Note: the PDK is modified. The flow below ran on IHP SG13G2 with a modified .lib file, in which the cells' delays, pin capacitances and power were randomly rescaled. The results are therefore not those of the original IHP SG13G2. The other PDK files (.lef, .gds, wire RC) are unchanged.

==> src/rtl/mul_controller.sv <==
// Sequencing FSM for a repeated-addition multiplier: takes A then B over a shared
// valid/ready bus, strobes the datapath through the add loop and holds done/err until acked.
module mul_controller #(
  parameter int WIDTH    = 16,
  parameter int MAX_ITER = 65535
) (
  input  logic             clk,
  input  logic             rst,
  input  logic             in_valid,
  input  logic [WIDTH-1:0] data_in,
  input  logic             eqZ,
  input  logic             abort,
  input  logic             res_ack,
  output logic             in_ready,
  output logic             ldA,
  output logic             ldB,
  output logic             clrP,
  output logic             ldP,
  output logic             decB,
  output logic             busy,
  output logic             done,
  output logic             err,
  output logic [WIDTH-1:0] iter_cnt,
  output logic [2:0]       state_dbg
);

  typedef enum logic [2:0] {
    S_IDLE  = 3'd0,
    S_GET_B = 3'd1,
    S_ADD   = 3'd2,
    S_DONE  = 3'd3,
    S_ERR   = 3'd4
  } state_t;

  localparam logic [WIDTH-1:0] ITER_LIMIT = WIDTH'(MAX_ITER - 1);

  state_t state, state_nxt;
  logic   take_b;
  logic   add_step;

  // Handshake: an operand transfers on a rising edge where in_valid && in_ready;
  // in_ready is high only in IDLE/GET_B and drops while abort is asserted.
  assign take_b   = (state == S_GET_B) && in_valid && !abort;
  assign add_step = (state == S_ADD) && !abort;

  always_ff @(posedge clk or posedge rst) begin
    if (rst) state <= S_IDLE;
    else     state <= state_nxt;
  end

  always_comb begin
    state_nxt = state;
    if (abort) begin
      state_nxt = S_IDLE;
    end else begin
      case (state)
        S_IDLE:  if (in_valid) state_nxt = S_GET_B;
        S_GET_B: if (in_valid) state_nxt = (data_in == '0) ? S_DONE : S_ADD;
        S_ADD: begin
          if (eqZ)                        state_nxt = S_DONE;
          else if (iter_cnt == ITER_LIMIT) state_nxt = S_ERR;
        end
        S_DONE:  if (res_ack) state_nxt = S_IDLE;
        S_ERR:   if (res_ack) state_nxt = S_IDLE;
        default: state_nxt = S_IDLE;
      endcase
    end
  end

  // All outputs are held low while rst is asserted, not just after the edge.
  always_comb begin
    in_ready = 1'b0;
    ldA      = 1'b0;
    ldB      = 1'b0;
    clrP     = 1'b0;
    ldP      = 1'b0;
    decB     = 1'b0;
    busy     = 1'b0;
    done     = 1'b0;
    err      = 1'b0;
    if (!rst) begin
      case (state)
        S_IDLE: begin
          in_ready = !abort;
          ldA      = in_valid && !abort;
        end
        S_GET_B: begin
          in_ready = !abort;
          busy     = 1'b1;
          ldB      = take_b;
          clrP     = take_b;
        end
        S_ADD: begin
          busy = 1'b1;
          ldP  = add_step;
          decB = add_step;
        end
        S_DONE:  done = 1'b1;
        S_ERR:   err  = 1'b1;
        default: ;
      endcase
    end
  end

  // Counts ADD cycles; saturates so a runaway loop can never look short.
  always_ff @(posedge clk or posedge rst) begin
    if (rst) begin
      iter_cnt <= '0;
    end else if (take_b) begin
      iter_cnt <= '0;
    end else if (add_step && (iter_cnt != '1)) begin
      iter_cnt <= iter_cnt + 1'b1;
    end
  end

  assign state_dbg = state;

endmodule

==> config.mk <==
export PLATFORM = ihp-sg13g2
export DESIGN_NAME = mul_controller
export DESIGN_NICKNAME = d
export VERILOG_FILES = /design/src/rtl/mul_controller.sv
export SDC_FILE = /design/constraint.sdc
export NUM_CORES = 1
export LEC_CHECK = 0
export BUFFER_PORTS_ARGS = -buffer_cell sg13g2_buf_2
export CAP_MARGIN = 0
export CORE_UTILIZATION = 50
export CTS_CLUSTER_DIAMETER = 120
export DETAILED_ROUTE_END_ITERATION = 6
export LIB_FILES = /design/modified/sg13g2_stdcell_typ_1p20V_25C.lib
export PLACE_DENSITY_LB_ADDON = 0.2
export SLEW_MARGIN = 20
export SYNTH_ARGS = -nofsm -noshare
export SYNTH_HDL_FRONTEND = slang
export SYNTH_SLANG_ARGS = --single-unit
==> constraint.sdc <==
create_clock -name clk -period 2.12 [get_ports clk]
set_input_delay 0 -clock clk [delete_from_list [all_inputs] [get_ports clk]]
set_output_delay 0 -clock clk [all_outputs]
set_load 0.01 [all_outputs]
==> ihp-sg13g2_excerpts/config.mk <==
# Some lines of ihp-sg13g2/config.mk
# The design's config.mk overrides what is set with ?=.
export DONT_USE_CELLS += \
sg13g2_lgcp_1 \
sg13g2_sighold \
sg13g2_slgcp_1 \
sg13g2_dfrbp_2
export IO_PLACER_V ?= Metal2
export IO_PLACER_H ?= Metal3
export CORE_MARGIN ?= 17.5
export PLACE_DENSITY ?= 0.65
export MIN_ROUTING_LAYER    ?= Metal2
export MAX_ROUTING_LAYER    ?= Metal5
==> ihp-sg13g2_excerpts/tech.lef <==
# Some lines of ihp-sg13g2/lef/sg13g2_tech.lef
LAYER Metal2
  TYPE ROUTING ;
  DIRECTION VERTICAL ;
  PITCH 0.48 ;
  WIDTH 0.20 ;
END Metal2
LAYER Metal3
  TYPE ROUTING ;
  DIRECTION HORIZONTAL ;
  PITCH 0.42 ;
  WIDTH 0.20 ;
END Metal3
LAYER Metal4
  TYPE ROUTING ;
  DIRECTION VERTICAL ;
  PITCH 0.48 ;
  WIDTH 0.20 ;
END Metal4
LAYER Metal5
  TYPE ROUTING ;
  DIRECTION HORIZONTAL ;
  PITCH 0.42 ;
  WIDTH 0.20 ;
END Metal5
# Some lines of ihp-sg13g2/lef/sg13g2_stdcell.lef
SITE CoreSite
  CLASS CORE ;
  SIZE 0.48 BY 3.78 ;
END CoreSite
==> ihp-sg13g2_excerpts/setRC.tcl <==
# Some lines of ihp-sg13g2/setRC.tcl
# Resistance in kohm and capacitance in pF, per um of wire. Final timing uses extracted values instead.
set_layer_rc -layer Metal2 -resistance 2.53519E-03 -capacitance 1.69121E-04
set_layer_rc -layer Metal3 -resistance 1.54329E-03 -capacitance 1.82832E-04
set_layer_rc -layer Metal4 -resistance 6.31424E-04 -capacitance 1.66454E-04
set_layer_rc -layer Metal5 -resistance 6.84051E-04 -capacitance 8.57431E-05
set_wire_rc -signal -resistance 2.07259E-03 -capacitance 1.73072E-04
set_wire_rc -clock -resistance 2.48603E-03 -capacitance 1.44812E-04
==> ihp-sg13g2_excerpts/modified/cells.lib <==
/* Modified .lib (not the original IHP SG13G2 values) */
/* Excerpt of the modified library that the flow read. Cells: for some kinds of gate, the type with
   the most instances after synthesis of run 1. Some cells of the worst setup path after synthesis
   of run 1 are included. Some of that path's arcs have their delay table, with only the index
   points near the path's slews and loads. Of an arc's conditions, only those that set its delay on
   the path are kept. The other tables are samples, cut to their first index points. Everything else
   is left out. */
/* /design/modified/sg13g2_stdcell_typ_1p20V_25C.lib (modified) */
library (sg13g2_stdcell_typ_1p20V_25C) {
  delay_model : table_lookup;
  capacitive_load_unit (1,pf);
  leakage_power_unit : "1pW";
  time_unit : "1ns";
  voltage_unit : "1V";
  nom_voltage : 1.2;
  power_lut_template (POWER_7x7ds1) {
    variable_1 : input_transition_time;
    variable_2 : total_output_net_capacitance;
  }
  lu_table_template (TIMING_DELAY_7x7ds1) {
    variable_1 : input_net_transition;
    variable_2 : total_output_net_capacitance;
  }
  power_lut_template (passive_POWER_7x1ds1) {
    variable_1 : input_transition_time;
  }
  cell (sg13g2_a21oi_1) {
    area : 9.072;
    cell_leakage_power : 111.043;
    pin (Y) {
      direction : "output";
      function : "!((A1*A2)+B1)";
      max_capacitance : 0.3;
      timing () {
        related_pin : "A1";
        timing_sense : negative_unate;
        timing_type : combinational;
        cell_rise (TIMING_DELAY_7x7ds1) {
          index_1 ("0.0186, 0.0966");
          index_2 ("0.001, 0.0234, 0.039");
          values ( \
            "0.0548849, 0.209083, 0.314421", \
            "0.0849979, 0.24706, 0.352894" \
          );
        }
      }
    }
    pin (A1) {
      direction : "input";
      capacitance : 0.00241114;
      rise_capacitance : 0.00238874;
      fall_capacitance : 0.00243354;
    }
    pin (A2) {
      direction : "input";
      capacitance : 0.00243959;
      rise_capacitance : 0.00247666;
      fall_capacitance : 0.00240253;
    }
    pin (B1) {
      direction : "input";
      capacitance : 0.00230263;
      rise_capacitance : 0.00235904;
      fall_capacitance : 0.00224623;
    }
  }
  cell (sg13g2_and2_1) {
    area : 9.072;
    cell_leakage_power : 149.995;
    pin (X) {
      direction : "output";
      function : "(A*B)";
      max_capacitance : 0.3;
      timing () {
        related_pin : "A";
        timing_sense : positive_unate;
        timing_type : combinational;
        cell_rise (TIMING_DELAY_7x7ds1) {
          index_1 ("0.0186, 0.0966, 0.174");
          index_2 ("0.001, 0.0234, 0.039");
          values ( \
            "0.0636456, 0.129679, 0.171634", \
            "0.0945477, 0.161515, 0.203397", \
            "0.114827, 0.182587, 0.224686" \
          );
        }
      }
    }
    pin (A) {
      direction : "input";
      capacitance : 0.00211032;
      rise_capacitance : 0.00211183;
      fall_capacitance : 0.00210881;
    }
    pin (B) {
      direction : "input";
      capacitance : 0.00210498;
      rise_capacitance : 0.00214928;
      fall_capacitance : 0.00206067;
    }
  }
  cell (sg13g2_buf_1) {
    area : 7.2576;
    cell_leakage_power : 109.214;
    pin (X) {
      direction : "output";
      function : "A";
      max_capacitance : 0.3;
      timing () {
        related_pin : "A";
        timing_sense : positive_unate;
        timing_type : combinational;
        cell_rise (TIMING_DELAY_7x7ds1) {
          index_1 ("0.0186, 0.0966, 0.174");
          index_2 ("0.001, 0.0234, 0.039");
          values ( \
            "0.0656052, 0.152216, 0.209736", \
            "0.109526, 0.196981, 0.254595", \
            "0.137, 0.225428, 0.282933" \
          );
        }
      }
    }
    pin (A) {
      direction : "input";
      capacitance : 0.00187861;
      rise_capacitance : 0.00190297;
      fall_capacitance : 0.00185426;
    }
  }
  cell (sg13g2_dfrbpq_1) {
    area : 48.9888;
    cell_leakage_power : 934.244;
    pin (Q) {
      direction : "output";
      function : "IQ";
      max_capacitance : 0.3;
      timing () {
        related_pin : "CLK";
        timing_sense : non_unate;
        timing_type : rising_edge;
        cell_rise (TIMING_DELAY_7x7ds1) {
          index_1 ("0.0186, 0.0966");
          index_2 ("0.001, 0.0234");
          values ( \
            "0.19539, 0.276945", \
            "0.242354, 0.324627" \
          );
        }
      }
    }
    pin (CLK) {
      direction : "input";
      capacitance : 0.00268659;
      rise_capacitance : 0.00288027;
      fall_capacitance : 0.00246063;
      internal_power () {
        rise_power (passive_POWER_7x1ds1) {
          index_1 ("0.0186, 0.0966, 0.174");
          values ( \
            "0.0100526, 0.00970106, 0.00972508" \
          );
        }
      }
    }
    pin (D) {
      direction : "input";
      capacitance : 0.00137703;
      rise_capacitance : 0.00136724;
      fall_capacitance : 0.00138683;
    }
    pin (RESET_B) {
      direction : "input";
      capacitance : 0.00493406;
      rise_capacitance : 0.00494369;
      fall_capacitance : 0.00492603;
    }
    ff (IQ,IQN) {
      clear : "RESET_B'";
      clocked_on : "CLK";
      next_state : "D";
    }
  }
  cell (sg13g2_inv_1) {
    area : 5.4432;
    cell_leakage_power : 95.1348;
    pin (Y) {
      direction : "output";
      function : "!(A)";
      max_capacitance : 0.3;
      timing () {
        related_pin : "A";
        timing_sense : negative_unate;
        timing_type : combinational;
        cell_rise (TIMING_DELAY_7x7ds1) {
          index_1 ("0.0186, 0.0966");
          index_2 ("0.001, 0.0234, 0.039");
          values ( \
            "0.0201534, 0.083199, 0.125574", \
            "0.0390367, 0.124831, 0.168895" \
          );
        }
      }
    }
    pin (A) {
      direction : "input";
      capacitance : 0.00278143;
      rise_capacitance : 0.00283162;
      fall_capacitance : 0.00273124;
    }
  }
  cell (sg13g2_mux2_1) {
    area : 18.144;
    cell_leakage_power : 231.559;
    pin (X) {
      direction : "output";
      function : "(!S*A0)+(S*A1)";
      max_capacitance : 0.3;
      timing () {
        related_pin : "S";
        timing_sense : negative_unate;
        timing_type : combinational;
        when : "(A0 * !A1)";
        cell_rise (TIMING_DELAY_7x7ds1) {
          index_1 ("0.0186, 0.0966, 0.174");
          index_2 ("0.001, 0.0234");
          values ( \
            "0.161787, 0.258726", \
            "0.208408, 0.305493", \
            "0.237402, 0.33445" \
          );
        }
      }
    }
    pin (A0) {
      direction : "input";
      capacitance : 0.00286397;
      rise_capacitance : 0.0029077;
      fall_capacitance : 0.00282022;
    }
    pin (A1) {
      direction : "input";
      capacitance : 0.00297115;
      rise_capacitance : 0.00301471;
      fall_capacitance : 0.00292759;
    }
    pin (S) {
      direction : "input";
      capacitance : 0.00520182;
      rise_capacitance : 0.00524949;
      fall_capacitance : 0.00515415;
    }
  }
  cell (sg13g2_nand2_1) {
    area : 7.2576;
    cell_leakage_power : 125.931;
    pin (Y) {
      direction : "output";
      function : "!(A*B)";
      max_capacitance : 0.3;
    }
    pin (A) {
      direction : "input";
      capacitance : 0.0024819;
      rise_capacitance : 0.00251777;
      fall_capacitance : 0.00244603;
    }
    pin (B) {
      direction : "input";
      capacitance : 0.00256118;
      rise_capacitance : 0.00266259;
      fall_capacitance : 0.00245977;
    }
  }
  cell (sg13g2_nand4_1) {
    area : 10.8864;
    pin (Y) {
      direction : "output";
      function : "!(A*B*C*D)";
      max_capacitance : 0.3;
      timing () {
        related_pin : "C";
        timing_sense : negative_unate;
        timing_type : combinational;
        cell_fall (TIMING_DELAY_7x7ds1) {
          index_1 ("0.0186, 0.0966, 0.174");
          index_2 ("0.001, 0.0234, 0.039");
          values ( \
            "0.114825, 0.372815, 0.55045", \
            "0.152018, 0.416298, 0.594538", \
            "0.178006, 0.454097, 0.633343" \
          );
        }
      }
    }
    pin (A) {
      direction : "input";
      capacitance : 0.00246909;
      rise_capacitance : 0.00249612;
      fall_capacitance : 0.00244204;
    }
    pin (B) {
      direction : "input";
      capacitance : 0.00258889;
      rise_capacitance : 0.002672;
      fall_capacitance : 0.00250577;
    }
    pin (C) {
      direction : "input";
      capacitance : 0.002605;
      rise_capacitance : 0.00269904;
      fall_capacitance : 0.00251096;
    }
    pin (D) {
      direction : "input";
      capacitance : 0.00257943;
      rise_capacitance : 0.00268429;
      fall_capacitance : 0.00247458;
    }
  }
  cell (sg13g2_nor2_1) {
    area : 7.2576;
    cell_leakage_power : 139.311;
    pin (Y) {
      direction : "output";
      function : "!(A+B)";
      max_capacitance : 0.3;
      internal_power () {
        related_pin : "B";
        rise_power (POWER_7x7ds1) {
          index_1 ("0.0186, 0.0966");
          index_2 ("0.001, 0.0234, 0.039");
          values ( \
            "0.00223291, 0.00265055, 0.00265306", \
            "0.00214952, 0.00239736, 0.00243286" \
          );
        }
      }
    }
    pin (A) {
      direction : "input";
      capacitance : 0.00297987;
      rise_capacitance : 0.00295194;
      fall_capacitance : 0.0030078;
    }
    pin (B) {
      direction : "input";
      capacitance : 0.00286068;
      rise_capacitance : 0.00293291;
      fall_capacitance : 0.00278843;
    }
  }
  cell (sg13g2_nor4_2) {
    area : 21.7728;
    pin (Y) {
      direction : "output";
      function : "!(A+B+C+D)";
      max_capacitance : 0.6;
      timing () {
        related_pin : "C";
        timing_sense : negative_unate;
        timing_type : combinational;
        cell_rise (TIMING_DELAY_7x7ds1) {
          index_1 ("0.0966, 0.174");
          index_2 ("0.001, 0.0468, 0.078");
          values ( \
            "0.0967386, 0.329808, 0.485208", \
            "0.110107, 0.35021, 0.505811" \
          );
        }
      }
    }
    pin (A) {
      direction : "input";
      capacitance : 0.0056437;
      rise_capacitance : 0.0055785;
      fall_capacitance : 0.00570889;
    }
    pin (B) {
      direction : "input";
      capacitance : 0.00560282;
      rise_capacitance : 0.00558581;
      fall_capacitance : 0.00561981;
    }
    pin (C) {
      direction : "input";
      capacitance : 0.00555862;
      rise_capacitance : 0.00558615;
      fall_capacitance : 0.00553109;
    }
    pin (D) {
      direction : "input";
      capacitance : 0.00542329;
      rise_capacitance : 0.00560431;
      fall_capacitance : 0.00524227;
    }
  }
  cell (sg13g2_o21ai_1) {
    area : 9.072;
    cell_leakage_power : 170.964;
    pin (Y) {
      direction : "output";
      function : "!((A1+A2)*B1)";
      max_capacitance : 0.3;
      timing () {
        related_pin : "A1";
        timing_sense : negative_unate;
        timing_type : combinational;
        cell_fall (TIMING_DELAY_7x7ds1) {
          index_1 ("0.0186, 0.0966, 0.174");
          index_2 ("0.001, 0.0234");
          values ( \
            "0.0537575, 0.164005", \
            "0.0849262, 0.204804", \
            "0.104268, 0.239306" \
          );
        }
      }
    }
    pin (A1) {
      direction : "input";
      capacitance : 0.00273096;
      rise_capacitance : 0.00280599;
      fall_capacitance : 0.00265593;
    }
    pin (A2) {
      direction : "input";
      capacitance : 0.00270589;
      rise_capacitance : 0.00285731;
      fall_capacitance : 0.00255446;
    }
    pin (B1) {
      direction : "input";
      capacitance : 0.0025998;
      rise_capacitance : 0.00267269;
      fall_capacitance : 0.00252691;
    }
  }
  cell (sg13g2_or2_1) {
    area : 9.072;
    cell_leakage_power : 120.64;
    pin (X) {
      direction : "output";
      function : "(A+B)";
      max_capacitance : 0.3;
      timing () {
        related_pin : "A";
        timing_sense : positive_unate;
        timing_type : combinational;
        cell_fall (TIMING_DELAY_7x7ds1) {
          index_1 ("0.174, 0.3294");
          index_2 ("0.001, 0.0234, 0.039");
          values ( \
            "0.203911, 0.29994, 0.351902", \
            "0.246439, 0.347354, 0.400094" \
          );
        }
      }
    }
    pin (A) {
      direction : "input";
      capacitance : 0.00266625;
      rise_capacitance : 0.00265604;
      fall_capacitance : 0.00267645;
    }
    pin (B) {
      direction : "input";
      capacitance : 0.00248089;
      rise_capacitance : 0.00253688;
      fall_capacitance : 0.00242489;
    }
  }
  cell (sg13g2_xnor2_1) {
    area : 14.5152;
    cell_leakage_power : 229.825;
    pin (Y) {
      direction : "output";
      function : "!(A^B)";
      max_capacitance : 0.3;
      timing () {
        related_pin : "A";
        timing_sense : non_unate;
        timing_type : combinational;
        cell_rise (TIMING_DELAY_7x7ds1) {
          index_1 ("0.0186, 0.0966, 0.174");
          index_2 ("0.001, 0.0234, 0.039");
          values ( \
            "0.0620116, 0.212513, 0.315036", \
            "0.0934091, 0.249185, 0.352122", \
            "0.112914, 0.280858, 0.384685" \
          );
        }
      }
      internal_power () {
        related_pin : "B";
        rise_power (POWER_7x7ds1) {
          index_1 ("0.0186, 0.0966, 0.174");
          index_2 ("0.001, 0.0234, 0.039");
          values ( \
            "0.00843194, 0.0083969, 0.0082056", \
            "0.00807452, 0.00824163, 0.00820102", \
            "0.00808043, 0.0082564, 0.00819811" \
          );
        }
      }
    }
    pin (A) {
      direction : "input";
      capacitance : 0.00607153;
      rise_capacitance : 0.00610738;
      fall_capacitance : 0.00603569;
    }
    pin (B) {
      direction : "input";
      capacitance : 0.00549537;
      rise_capacitance : 0.00551838;
      fall_capacitance : 0.00547237;
    }
  }
}
Results with the modified .lib:
Cells and area after synthesis of run 1, for the excerpt's cell types

Cells by type:

| cell type                     | number | total area (um^2) |
|---|---|---|
| dfrbpq_1                      | 19     | 930.8 |
| nor2_1                        | 17     | 123.4 |
| inv_1                         | 10     | 54.4 |
| xnor2_1                       | 9      | 130.6 |
| nand2_1                       | 9      | 65.3 |
| a21oi_1                       | 8      | 72.6 |
| o21ai_1                       | 7      | 63.5 |
| nand4_1                       | 6      | 65.3 |
| and2_1                        | 5      | 45.4 |
| or2_1                         | 4      | 36.3 |
| buf_1                         | 4      | 29.0 |
| nor4_2                        | 1      | 21.8 |
| mux2_1                        | 1      | 18.1 |
| types not in the excerpt (11) | 39     | 437.3 |
| all cells                     | 139    | 2093.8 |

Cell delays on the worst setup path before layout of run 1

OpenSTA, ideal clock, no wires.

Path type: register -> register
Clock arrival at the launching flip-flop: 0.0000 ns

Arcs:

| cell type | timing arc | transitions  | slew at the input (ns) | load capacitance (pF) | cell delay (ns) |
|---|---|---|---|---|---|
| dfrbpq_1  | CLK to Q   | rise to rise | 0.0000                 | 0.0201                | 0.2537 |
| nand4_1   | C to Y     | rise to fall | 0.1133                 | 0.0116                | 0.2837 |
| or2_1     | A to X     | fall to fall | 0.2465                 | 0.0203                | 0.3084 |
| nor4_2    | C to Y     | fall to rise | 0.1159                 | 0.0078                | 0.1347 |
| o21ai_1   | A1 to Y    | rise to fall | 0.1226                 | 0.0052                | 0.1146 |
| mux2_1    | S to X     | fall to rise | 0.0769                 | 0.0014                | 0.1982 |

Arrival: 1.2934 ns
Data required time: 1.9682 ns
Setup slack: 0.6748 ns

Results with the modified .lib:
==> results of run 1 <==
cells in the final DEF (no fill, tap or decap), drive strengths merged, types with 4 or more instances in the layout:
cell	synthesis	routed
o21ai	7	7
inv	10	11
dfrbpq	19	19
and2	5	5
buf	8	62
nand4	6	6
xnor2	9	9
nand2	9	9
nor3	13	13
nor2	17	17
nor4	13	13
a21oi	8	8
or2	4	4
and3	4	4
power groups by stage:
stage | Combinational, mW | Sequential (mW) | Clock, mW
2_1_floorplan | 0.104 | 0.520 | 0
3_3_place_gp | 0.163 | 0.518 | 0
3_5_place_dp | 0.166 | 0.519 | 0
4_1_cts | 0.167 | 0.509 | 0.123
5_1_grt | 0.186 | 0.515 | 0.136
6_report | 0.167 | 0.509 | 0.118
routing by layer:
layer / global-route usage [%] / vias to the layer above
Metal1: - / 609
Metal2: 19.08 / 539
Metal3: 10.18 / 24
Metal4: 0 / 0
Metal5: 0 / -
final timing paths:
| path | start | endpoint | slack, ns | cells after the start |
|---|---|---|---|---|
| max | iter_cnt[5]$_DFFE_PP0P_ | state_dbg[0]$_DFFE_PP0P_ | 0.42 | 5 |
| min | eqZ | state_dbg[2]$_DFFE_PP0P_ | 0.07 | 4 |
| max reg2reg | iter_cnt[5]$_DFFE_PP0P_ | state_dbg[0]$_DFFE_PP0P_ | 0.42 | 5 |
| min reg2reg | iter_cnt[6]$_DFFE_PP0P_ | iter_cnt[6]$_DFFE_PP0P_ | 0.40 | 2 |
| max in group asynchronous | rst | iter_cnt[8]$_DFFE_PP0P_ | 1.43 | 4 |
| min in group asynchronous | rst | state_dbg[0]$_DFFE_PP0P_ | 0.14 | 2 |
cells by family (layout without fill, tap and decap cells):
family / after synthesis / count (layout) / share of synthesized area, %
compound gates: 17 / 17 / 7.886
xor+xnor: 9 / 9 / 6.239
buf+inv: 18 / 73 / 6.932
flops: 19 / 19 / 44.45
mux: 1 / 1 / 0.8666
simple gates: 75 / 75 / 33.62
state kept, by name, summed over array words and instances, names as in the netlist:
register   count
iter_cnt      16
state_dbg      3
cell usage after synthesis, drive strengths merged:
cell    instances  area [µm²]
xnor2           9       130.6
and2            5       45.36
nor2           17       123.4
or2             4       36.29
mux2            1       18.14
nand4           6       65.32
a221oi          2       29.03
nand2b          1       9.072
a21oi           8       72.58
nand3           2       18.14
and3            4       50.80
buf             8       90.72
inv            10       54.43
dfrbpq         19       930.8
nor3           13       125.2
nand2           9       65.32
o21ai           7       63.50
nor4           13       152.4
nand3b          1       12.70
layout make-up:
| type | count | area [µm²] | share of cell area [%] |
|---|---|---|---|
| flip-flops and latches | 19 | 930.8 | 36.41 |
| clock buffers | 5 | 45.36 | 1.774 |
| inverters | 10 | 54.43 | 2.129 |
| multi-input cells | 102 | 1018 | 39.82 |
| clock inverters | 1 | 5.443 | 0.2129 |
| repair buffers | 57 | 502.6 | 19.66 |
worst min-delay path: stages:
cell and delay (ns):
buf_2 0.08, inv_1 0.04, nand3_1 0.07, a21oi_1 0.09
==> out/qor.txt, run 1 <==
Cell Rows - 16
Placement Cell Area - 2506 µm²
Critical path arrival - 1.81 ns
Total track usage - 7.033%
Internal power - 604.1 µW
Ports - 50
Max clock buf depth - 2
Worst Path Buf+Inv - 0
PD cells - 310.9 nW/µm²
Ys Warns - 1
DR top layer - Metal4
Avg Cell Area, Syn - 15.06 µm²
Sw power - 190.5 µW
Hold WS - 0.07163 ns
Fin area - 2556 µm²
Worst path cell trace - nand4_1 > or2_1 > nor4_2 > o21ai_1 > mux2_1
# hold bufs at CTS - 0
Number of setup buffers added after CTS - 0
Mapped cell area - 2094 µm²
Pre-antenna DRT Iters - 4
Final worst slack - 0.4176 ns
Final hold vios - 0
Req. time, crit path - 2.23 ns
CTS tree - done
Fraction of layout cells with a size suffix above 1 - 28.87%
Routability Congestion - 0.5084
Crit path max-delay family - simple AND/OR/NAND/NOR gates
Placement Setup Slack - 0.4608 ns
Max-slew headroom - 79.77%
RSZ-0062 raised after global routing - false
Setup_tns - 0 ns
Post-DP HPWL - 3906 µm
Vias/cell - 6.041
Setup Skew - 0.009651 ns
Net Count, Synth - 161
Dpl cells - 188
Worst Setup End Kind - register
Sw Ratio - 23.97%
Final #Nets - 217
Initial antenna violation count - 0
Antenna viol nets, final - 0
Yosys reg bits - 19
Tapcells - 0
Largest net degree at the start of global routing - 9
Post-CTS Resized - 0
Worst-skew pair later-pin latency - 0.25 ns
Non-Filler Instances - 194
Max-Cap Viols - 0
Diode count - 0
Die width - 99.71 µm
WS Path Type - register to register
Vias in the first global route - 1,174
# port buffers - 49
Htree depth - 2
Netlist cell types - 24
Num CTS Buffers - 5
Pins over their fanout limit - 0
DRT Wirelength - 4727 µm
Final setup vio count - 0
DRC Markers - 0
Routed wl Metal3 - 1867 µm
DR iter-0 viols - 66
Period minus WS final - 1.702 ns
Fillcell total - 194
Type of origin of the critical path - register
DIE HEIGHT - 99.71 µm
Worst vdd rail ir drop - 2.288 mV
Total vias in the final route - 1,172
Starting Density - 53.82%
Clock root cell - buf_2
Sequential share of power - 64.1%
Clk sink count - 19
WL/cell - 24.37 µm
Outcome - finished, final reports clean
Clk pin slew, worst setup/hold paths - 0.08 ns
HP Class - input pin to register
Detailed-routed wire length on Metal4 - 79 µm
Slowest-stage cell, CP - or2_1
Die area - 9942 µm²
Post-layout util - 65.72%
Max Freq - 587.4 MHz
Fin crit share - 80.30%
Total power - 794.7 µW
Sequential-to-total area share from yosys stat - 44.45%
Final Max Slew Viols - 0
Worst Path Max Fanout - 6
Measured slew at the worst slew-check pin - 0.5073 ns
DRT Metal2 WL - 2780 µm
Core footprint - 3890 µm²
Leak pwr - 136.0 nW
Max incr delay on CP - 0.37 ns
Synth Instances - 139
Area Overhead vs Synth - 22.10%
First-pass GRT wire length - 7560 µm
Total grt overflow - 0
Clk pwr share - 14.9%
Combinational Power Share - 21.0%
(Power assumes the default switching activity.)
==> inputs of run 2 (changes only) <==
--- a/config.mk
+++ b/config.mk
@@ -7,7 +7,7 @@
 export LEC_CHECK = 0
 export BUFFER_PORTS_ARGS = -buffer_cell sg13g2_buf_2
 export CAP_MARGIN = 0
-export CORE_UTILIZATION = 50
+export CORE_UTILIZATION = 45
 export CTS_CLUSTER_DIAMETER = 120
 export DETAILED_ROUTE_END_ITERATION = 6
 export LIB_FILES = /design/modified/sg13g2_stdcell_typ_1p20V_25C.lib
==> constraint.sdc (replaced) <==
create_clock -name clk -period 1.5 [get_ports clk]
set_input_delay 0 -clock clk [delete_from_list [all_inputs] [get_ports clk]]
set_output_delay 0 -clock clk [all_outputs]
set_load 0.01 [all_outputs]
Results with the modified .lib:
==> run 2 against run 1 <==
Sequential power up 40%; clock skew fell by 0.0028 ns; fmax up 18%; sequential share of layout area down 1.7 points; first-iteration DRC count shrank 30%.
==> out/qor.txt, run 2 (synthesis gave the netlist of run 1 again) <==
FF/Latch Area - 934.4 µm² (was 930.8 µm²)
Final hold vios - 0 (unchanged)
Dpl cells - 198 (was 188)
Sequential share of power - 62.1% (was 64.1%)
Period minus WS final - 1.437 ns (was 1.702 ns)
Worst r2r path cells - 6 (was 5)
Vias/cell - 5.874 (was 6.041)
Worst Path Buf+Inv - 1 (was 0)
DRT Wirelength - 4953 µm (was 4727 µm)
Internal power - 866.0 µW (was 604.1 µW)
Antenna viol nets, final - 0 (unchanged)
PD cells - 425.3 nW/µm² (was 310.9 nW/µm²)
Clk pin slew, worst setup/hold paths - 0.08 ns (about the same)
Setup_tns - 0 ns (unchanged)
Commonest non-fill, non-tap cell in the layout - buf_2 (unchanged)
Fillcell total - 247 (was 194)
Non-Filler Instances - 207 (was 194)
Total vias in the final route - 1,216 (was 1,172)
HP Class - input pin to register (unchanged)
Initial antenna violation count - 0 (unchanged)
Area Overhead vs Synth - 28.60% (was 22.10%)
Req. time, crit path - 1.62 ns (was 2.23 ns)
Total track usage - 6.581% (was 7.033%)
Worst vdd rail ir drop - 2.283 mV (was 2.288 mV)
Post-DP HPWL - 3982 µm (was 3906 µm)
Max-slew headroom - 87.44% (was 79.77%)
Crit. path cell count - 6 (was 5)
WL/cell - 23.93 µm (was 24.37 µm)
Footprint of the multi-input gates - 1047 µm² (was 1018 µm²)
Pre-antenna DRT Iters - 4 (unchanged)
Pins over their fanout limit - 0 (unchanged)
Leak pwr - 160.6 nW (was 136.0 nW)
Largest register FFs - 16 (unchanged)
Total power - 1.145 mW (was 794.7 µW)
Max-Cap Viols - 0 (unchanged)
Htree depth - 2 (unchanged)
Max Freq - 695.9 MHz (was 587.4 MHz)
Num CTS Buffers - 5 (unchanged)
Total grt overflow - 0 (unchanged)
Ports - 50 (unchanged)
Clk sink count - 19 (unchanged)
Combinational Power Share - 23.3% (was 21.0%)
Cell Rows - 17 (was 16)
Fraction of layout cells with a size suffix above 1 - 32.37% (was 28.87%)
Sw power - 278.9 µW (was 190.5 µW)
Outcome - finished, final reports clean (unchanged)
DRC Markers - 0 (unchanged)
Worst Path Max Fanout - 4 (was 6)
Largest Register - iter_cnt (unchanged)
Critical path arrival - 1.55 ns (was 1.81 ns)
Worst path cell trace - nand4_1 > or2_1 > buf_1 > nor4_1 > xnor2_1 > nor2_1 (was nand4_1 > or2_1 > nor4_2 > o21ai_1 > mux2_1)
Max incr delay on CP - 0.27 ns (was 0.37 ns)
# port buffers - 49 (unchanged)
Leading cell types in the layout, fill and taps excluded - buf_2, nor2_1, dfrbpq_1, buf_1, nor3_1 (was buf_2, dfrbpq_1, nor2_1, nor3_1, nor4_1)
Starting Density - 48.14% (was 53.82%)
Slowest-stage cell, CP - dfrbpq_2 (was or2_1)
CTS tree - done (unchanged)
WS Path Type - register to register (unchanged)
Fin crit share - 95.80% (was 80.30%)
Diode count - 0 (unchanged)
Worst-skew pair later-pin latency - 0.25 ns (about the same)
First-pass GRT wire length - 7747 µm (was 7560 µm)
Worst Hold Path Cells - 4 (unchanged)
Largest net degree at the start of global routing - 9 (unchanged)
Tapcells - 0 (unchanged)
Setup Skew - 0.006860 ns (was 0.009651 ns)
Type of origin of the critical path - register (unchanged)
Worst Setup End Kind - register (unchanged)
Vias in the first global route - 1,203 (was 1,174)
Die width - 103.2 µm (was 99.71 µm)
Clk pwr share - 14.5% (was 14.9%)
DIE HEIGHT - 103.2 µm (was 99.71 µm)
Final setup vio count - 0 (unchanged)
Routability Congestion - 0.4900 (was 0.5084)
Max clock buf depth - 2 (unchanged)
Die area - 10,650 µm² (was 9942 µm²)
Crit path max-delay family - simple AND/OR/NAND/NOR gates (unchanged)
Post-layout util - 61.91% (was 65.72%)
Core footprint - 4349 µm² (was 3890 µm²)
Sw Ratio - 24.36% (was 23.97%)
Measured slew at the worst slew-check pin - 0.3150 ns (was 0.5073 ns)
Final #Nets - 230 (was 217)
Final Max Slew Viols - 0 (unchanged)
Clock root cell - buf_2 (unchanged)
DR iter-0 viols - 46 (was 66)
[run 2: cell types whose count changed in the layout (fill, tap and decap cells not counted), sizes merged]
cell	previous run	this run
buf	62	75
[run 2: path summary, 6_finish.rpt]
| kind | startpoint | end | slack (ns) |
|---|---|---|---|
| setup / recovery | iter_cnt[7]$_DFFE_PP0P_ | iter_cnt[11]$_DFFE_PP0P_ | 0.06 |
| hold / removal | eqZ | state_dbg[2]$_DFFE_PP0P_ | 0.05 |
| setup reg to reg | iter_cnt[7]$_DFFE_PP0P_ | iter_cnt[11]$_DFFE_PP0P_ | 0.06 |
| hold reg to reg | iter_cnt[6]$_DFFE_PP0P_ | iter_cnt[6]$_DFFE_PP0P_ | 0.40 |
| max in group asynchronous | rst | iter_cnt[14]$_DFFE_PP0P_ | 0.92 |
| min in group asynchronous | rst | state_dbg[1]$_DFFE_PP0P_ | 0.15 |
[run 2: layer usage]
layer	GRT usage [%]	vias to the layer above	part of all wire [%]	wire [µm]
Metal1	-	634	-	-
Metal2	18.19	570	58	2876
Metal3	9.338	12	40	1991
Metal4	0	0	1.7	85
Metal5	0	-	0	0
[run 2: final cells by class]
cell class                 count  area share [%]
multi-input combinational    102           38.88
clock inverter                 1          0.2022
inverter                      10           2.022
clock buffer                   5           1.685
timing repair buffer          70           22.51
sequential                    19           34.70
[run 2: tightest hold or removal path, cell delays in order]
cell and delay, ns:
buf_2 0.08, inv_1 0.04, nand3_1 0.07, a21oi_1 0.08
[run 2: metrics by stage]
| stage | cell area [µm²] | setup slack, ns | hold WS [ns] |
|---|---|---|---|
| finish | 2693 | 0.06302 | 0.04949 |
| global route | 2693 | -0.02319 | 0.02214 |
| CTS | 2635 | 0.03155 | 0.03320 |
| detailed placement | 2580 | 0.06188 | 0.2526 |
| global placement | 2580 | 0.1166 | 0.2482 |
| floorplan | 2094 | 0.05485 | 0.03184 |
[run 2: power by group through the flow]
stage               sequential (mW)  combinational, mW  clock, mW
CTS                           0.710              0.259      0.168
detailed placement            0.724              0.256          0
global route                  0.714              0.297      0.192
global placement              0.722              0.250          0
floorplan                     0.734              0.147          0
finish                        0.711              0.267      0.166
[run 2: what timing repair did]
item                       4_1_cts  5_1_grt
setup buffers                    0        3
gates cloned                     0        0
hold buffers                     0        0
resized for setup                1        8
setup endpoints to repair        2       14
pin swaps                        0        3
==> inputs of run 3 (changes only) <==
--- a/config.mk
+++ b/config.mk
@@ -7,7 +7,7 @@
 export LEC_CHECK = 0
 export BUFFER_PORTS_ARGS = -buffer_cell sg13g2_buf_2
 export CAP_MARGIN = 0
-export CORE_UTILIZATION = 45
+export CORE_UTILIZATION = 50
 export CTS_CLUSTER_DIAMETER = 120
 export DETAILED_ROUTE_END_ITERATION = 6
 export LIB_FILES = /design/modified/sg13g2_stdcell_typ_1p20V_25C.lib
==> constraint.sdc (replaced) <==
create_clock -name clk -period 1.45 [get_ports clk]
set_input_delay 0 -clock clk [delete_from_list [all_inputs] [get_ports clk]]
set_output_delay 0 -clock clk [all_outputs]
set_load 0.01 [all_outputs]
Results with the modified .lib:
==> run 3 against run 2 <==
Via count rose by 6.8%; worst hold slack improved by 0.011 ns; fmax rose by 3.8%; total power rose by 6.3%; highest routed layer unchanged.
==> out/qor.txt, run 3 (synthesis gave the netlist of run 1 again) <==
PD cells - 429.4 nW/µm² (was 425.3 nW/µm²)
Slowest-stage cell, CP - dfrbpq_1 (was dfrbpq_2)
WL/cell - 25.40 µm (was 23.93 µm)
Final #Nets - 240 (was 230)
Period minus WS final - 1.384 ns (was 1.437 ns)
Fraction of layout cells with a size suffix above 1 - 35.48% (was 32.37%)
Largest register FFs - 16 (unchanged)
Type of origin of the critical path - register (unchanged)
Starting Density - 53.82% (was 48.14%)
First-pass GRT wire length - 8020 µm (was 7747 µm)
Crit. path cell count - 6 (unchanged)
Max clock buf depth - 2 (unchanged)
Diode count - 0 (unchanged)
Worst r2r path cells - 6 (unchanged)
DRT Wirelength - 5512 µm (was 4953 µm)
Max Freq - 722.6 MHz (was 695.9 MHz)
Final setup vio count - 0 (unchanged)
Worst-skew pair later-pin latency - 0.26 ns (was 0.25 ns)
FF/Latch Area - 934.4 µm² (unchanged)
Total track usage - 7.423% (was 6.581%)
Worst path cell trace - nand4_1 > buf_2 > nor4_1 > nor3_1 > xnor2_1 > nor2_1 (was nand4_1 > or2_1 > buf_1 > nor4_1 > xnor2_1 > nor2_1)
Total vias in the final route - 1,299 (was 1,216)
Critical path arrival - 1.49 ns (was 1.55 ns)
Die width - 99.71 µm (was 103.2 µm)
Tapcells - 0 (unchanged)
DR iter-0 viols - 115 (was 46)
Leading cell types in the layout, fill and taps excluded - buf_2, buf_1, dfrbpq_1, nor2_1 (was buf_2, nor2_1, dfrbpq_1, buf_1, nor3_1)
Antenna viol nets, final - 0 (unchanged)
Fin area - 2836 µm² (was 2693 µm²)
Hold WS - 0.06054 ns (was 0.04949 ns)
Total grt overflow - 0 (unchanged)
Max incr delay on CP - 0.31 ns (was 0.27 ns)
Largest Register - iter_cnt (unchanged)
Crit path max-delay family - simple AND/OR/NAND/NOR gates (unchanged)
Cell Rows - 16 (was 17)
HP Class - input pin to register (unchanged)
Measured slew at the worst slew-check pin - 0.2930 ns (was 0.3150 ns)
Max-Cap Viols - 0 (unchanged)
Post-DP HPWL - 4138 µm (was 3982 µm)
# port buffers - 49 (unchanged)
Non-Filler Instances - 217 (was 207)
Footprint of the multi-input gates - 1083 µm² (was 1047 µm²)
Die area - 9942 µm² (was 10,650 µm²)
Htree depth - 2 (unchanged)
Routability Congestion - 0.5109 (was 0.4900)
Final Max Slew Viols - 0 (unchanged)
DIE HEIGHT - 99.71 µm (was 103.2 µm)
DRC Markers - 0 (unchanged)
Req. time, crit path - 1.55 ns (was 1.62 ns)
Placement Cell Area - 2638 µm² (was 2580 µm²)
Setup Skew - 0.01217 ns (was 0.006860 ns)
Total power - 1.218 mW (was 1.145 mW)
Vias/cell - 5.986 (was 5.874)
WS Path Type - register to register (unchanged)
Worst Hold Path Cells - 4 (unchanged)
CTS tree - done (unchanged)
Ports - 50 (unchanged)
RSZ-0062 raised after global routing - true
Pins over their fanout limit - 0 (unchanged)
Worst Setup End Kind - register (unchanged)
Pre-antenna DRT Iters - 4 (unchanged)
Area Overhead vs Synth - 35.44% (was 28.60%)
Num CTS Buffers - 5 (unchanged)
Core footprint - 3890 µm² (was 4349 µm²)
Placement Setup Slack - 0.02102 ns (was 0.06188 ns)
Clk pin slew, worst setup/hold paths - 0.08 ns (about the same)
Fillcell total - 189 (was 247)
Final hold vios - 0 (unchanged)
Final worst slack - 0.06618 ns (was 0.06302 ns)
Commonest non-fill, non-tap cell in the layout - buf_2 (unchanged)
Vias in the first global route - 1,270 (was 1,203)
Worst vdd rail ir drop - 4.618 mV (was 2.283 mV)
Max-slew headroom - 88.32% (was 87.44%)
Initial antenna violation count - 0 (unchanged)
Fin crit share - 95.44% (was 95.80%)
Largest net degree at the start of global routing - 9 (unchanged)
Outcome - finished, final reports clean (unchanged)
Worst Path Buf+Inv - 1 (unchanged)
Leak pwr - 111.9 nW (was 160.6 nW)
Clock root cell - buf_2 (unchanged)
Clk sink count - 19 (unchanged)
Dpl cells - 206 (was 198)
Worst Path Max Fanout - 6 (was 4)
## run 3: changes by cell type in the layout (fill, tap and decap cells not counted), sizes merged
cell and change:
buf +10
## run 3: path summary, 6_finish.rpt
path                                    startpoint  slack [ns]                       end
max                        iter_cnt[9]$_DFFE_PP0P_        0.07   iter_cnt[3]$_DFFE_PP0P_
min                                            eqZ        0.06  state_dbg[2]$_DFFE_PP0P_
max reg2reg                iter_cnt[9]$_DFFE_PP0P_        0.07   iter_cnt[3]$_DFFE_PP0P_
min reg2reg                iter_cnt[7]$_DFFE_PP0P_        0.39   iter_cnt[7]$_DFFE_PP0P_
max in group asynchronous                      rst        0.84   iter_cnt[8]$_DFFE_PP0P_
min in group asynchronous                      rst        0.20  state_dbg[2]$_DFFE_PP0P_
## run 3: layer usage
layer / track usage, % / routed length [µm] / vias to the layer above
Metal2: 20.43 / 3217 / 597
Metal3: 10.48 / 2083 / 45
Metal5: 0 / 0 / -
Metal1: - / - / 657
Metal4: 0.05008 / 211 / 0
## run 3: what timing repair did
item | in CTS | in global routing
pin swaps | 1 | 6
setup buffers | 0 | 5
resized for setup | 3 | 19
endpoints found under the setup margin | 4 | 19
hold buffers | 0 | 0
## run 3: final cells by class
type,instances,area share (%)
clock buffer,5,1.599
multi-input combinational,102,38.20
inverter,10,1.919
sequential,19,32.95
clock inverter,1,0.1919
timing repair buffer,80,25.14
## run 3: power by group
group	switching, mW	internal (mW)	total, mW
Sequential	0.0316	0.705	0.737
Clock	0.115	0.0661	0.181
Combinational	0.161	0.139	0.299
Total	0.307	0.910	1.22
## run 3: through the flow
step | utilization (%) | setup TNS [ns]
2_1_floorplan | - | 0
3_3_place_gp | 67.82 | 0
3_5_place_dp | 67.82 | 0
4_1_cts | 69.31 | 0
5_1_grt | 72.90 | -0.2788
6_report | 72.90 | 0
## run 3: worst reg2reg max path, stage by stage (launching register included)
cell and delay, ns:
dfrbpq_1 0.31, nand4_1 0.21, buf_2 0.21, nor4_1 0.23, nor3_1 0.09, xnor2_1 0.12, nor2_1 0.07
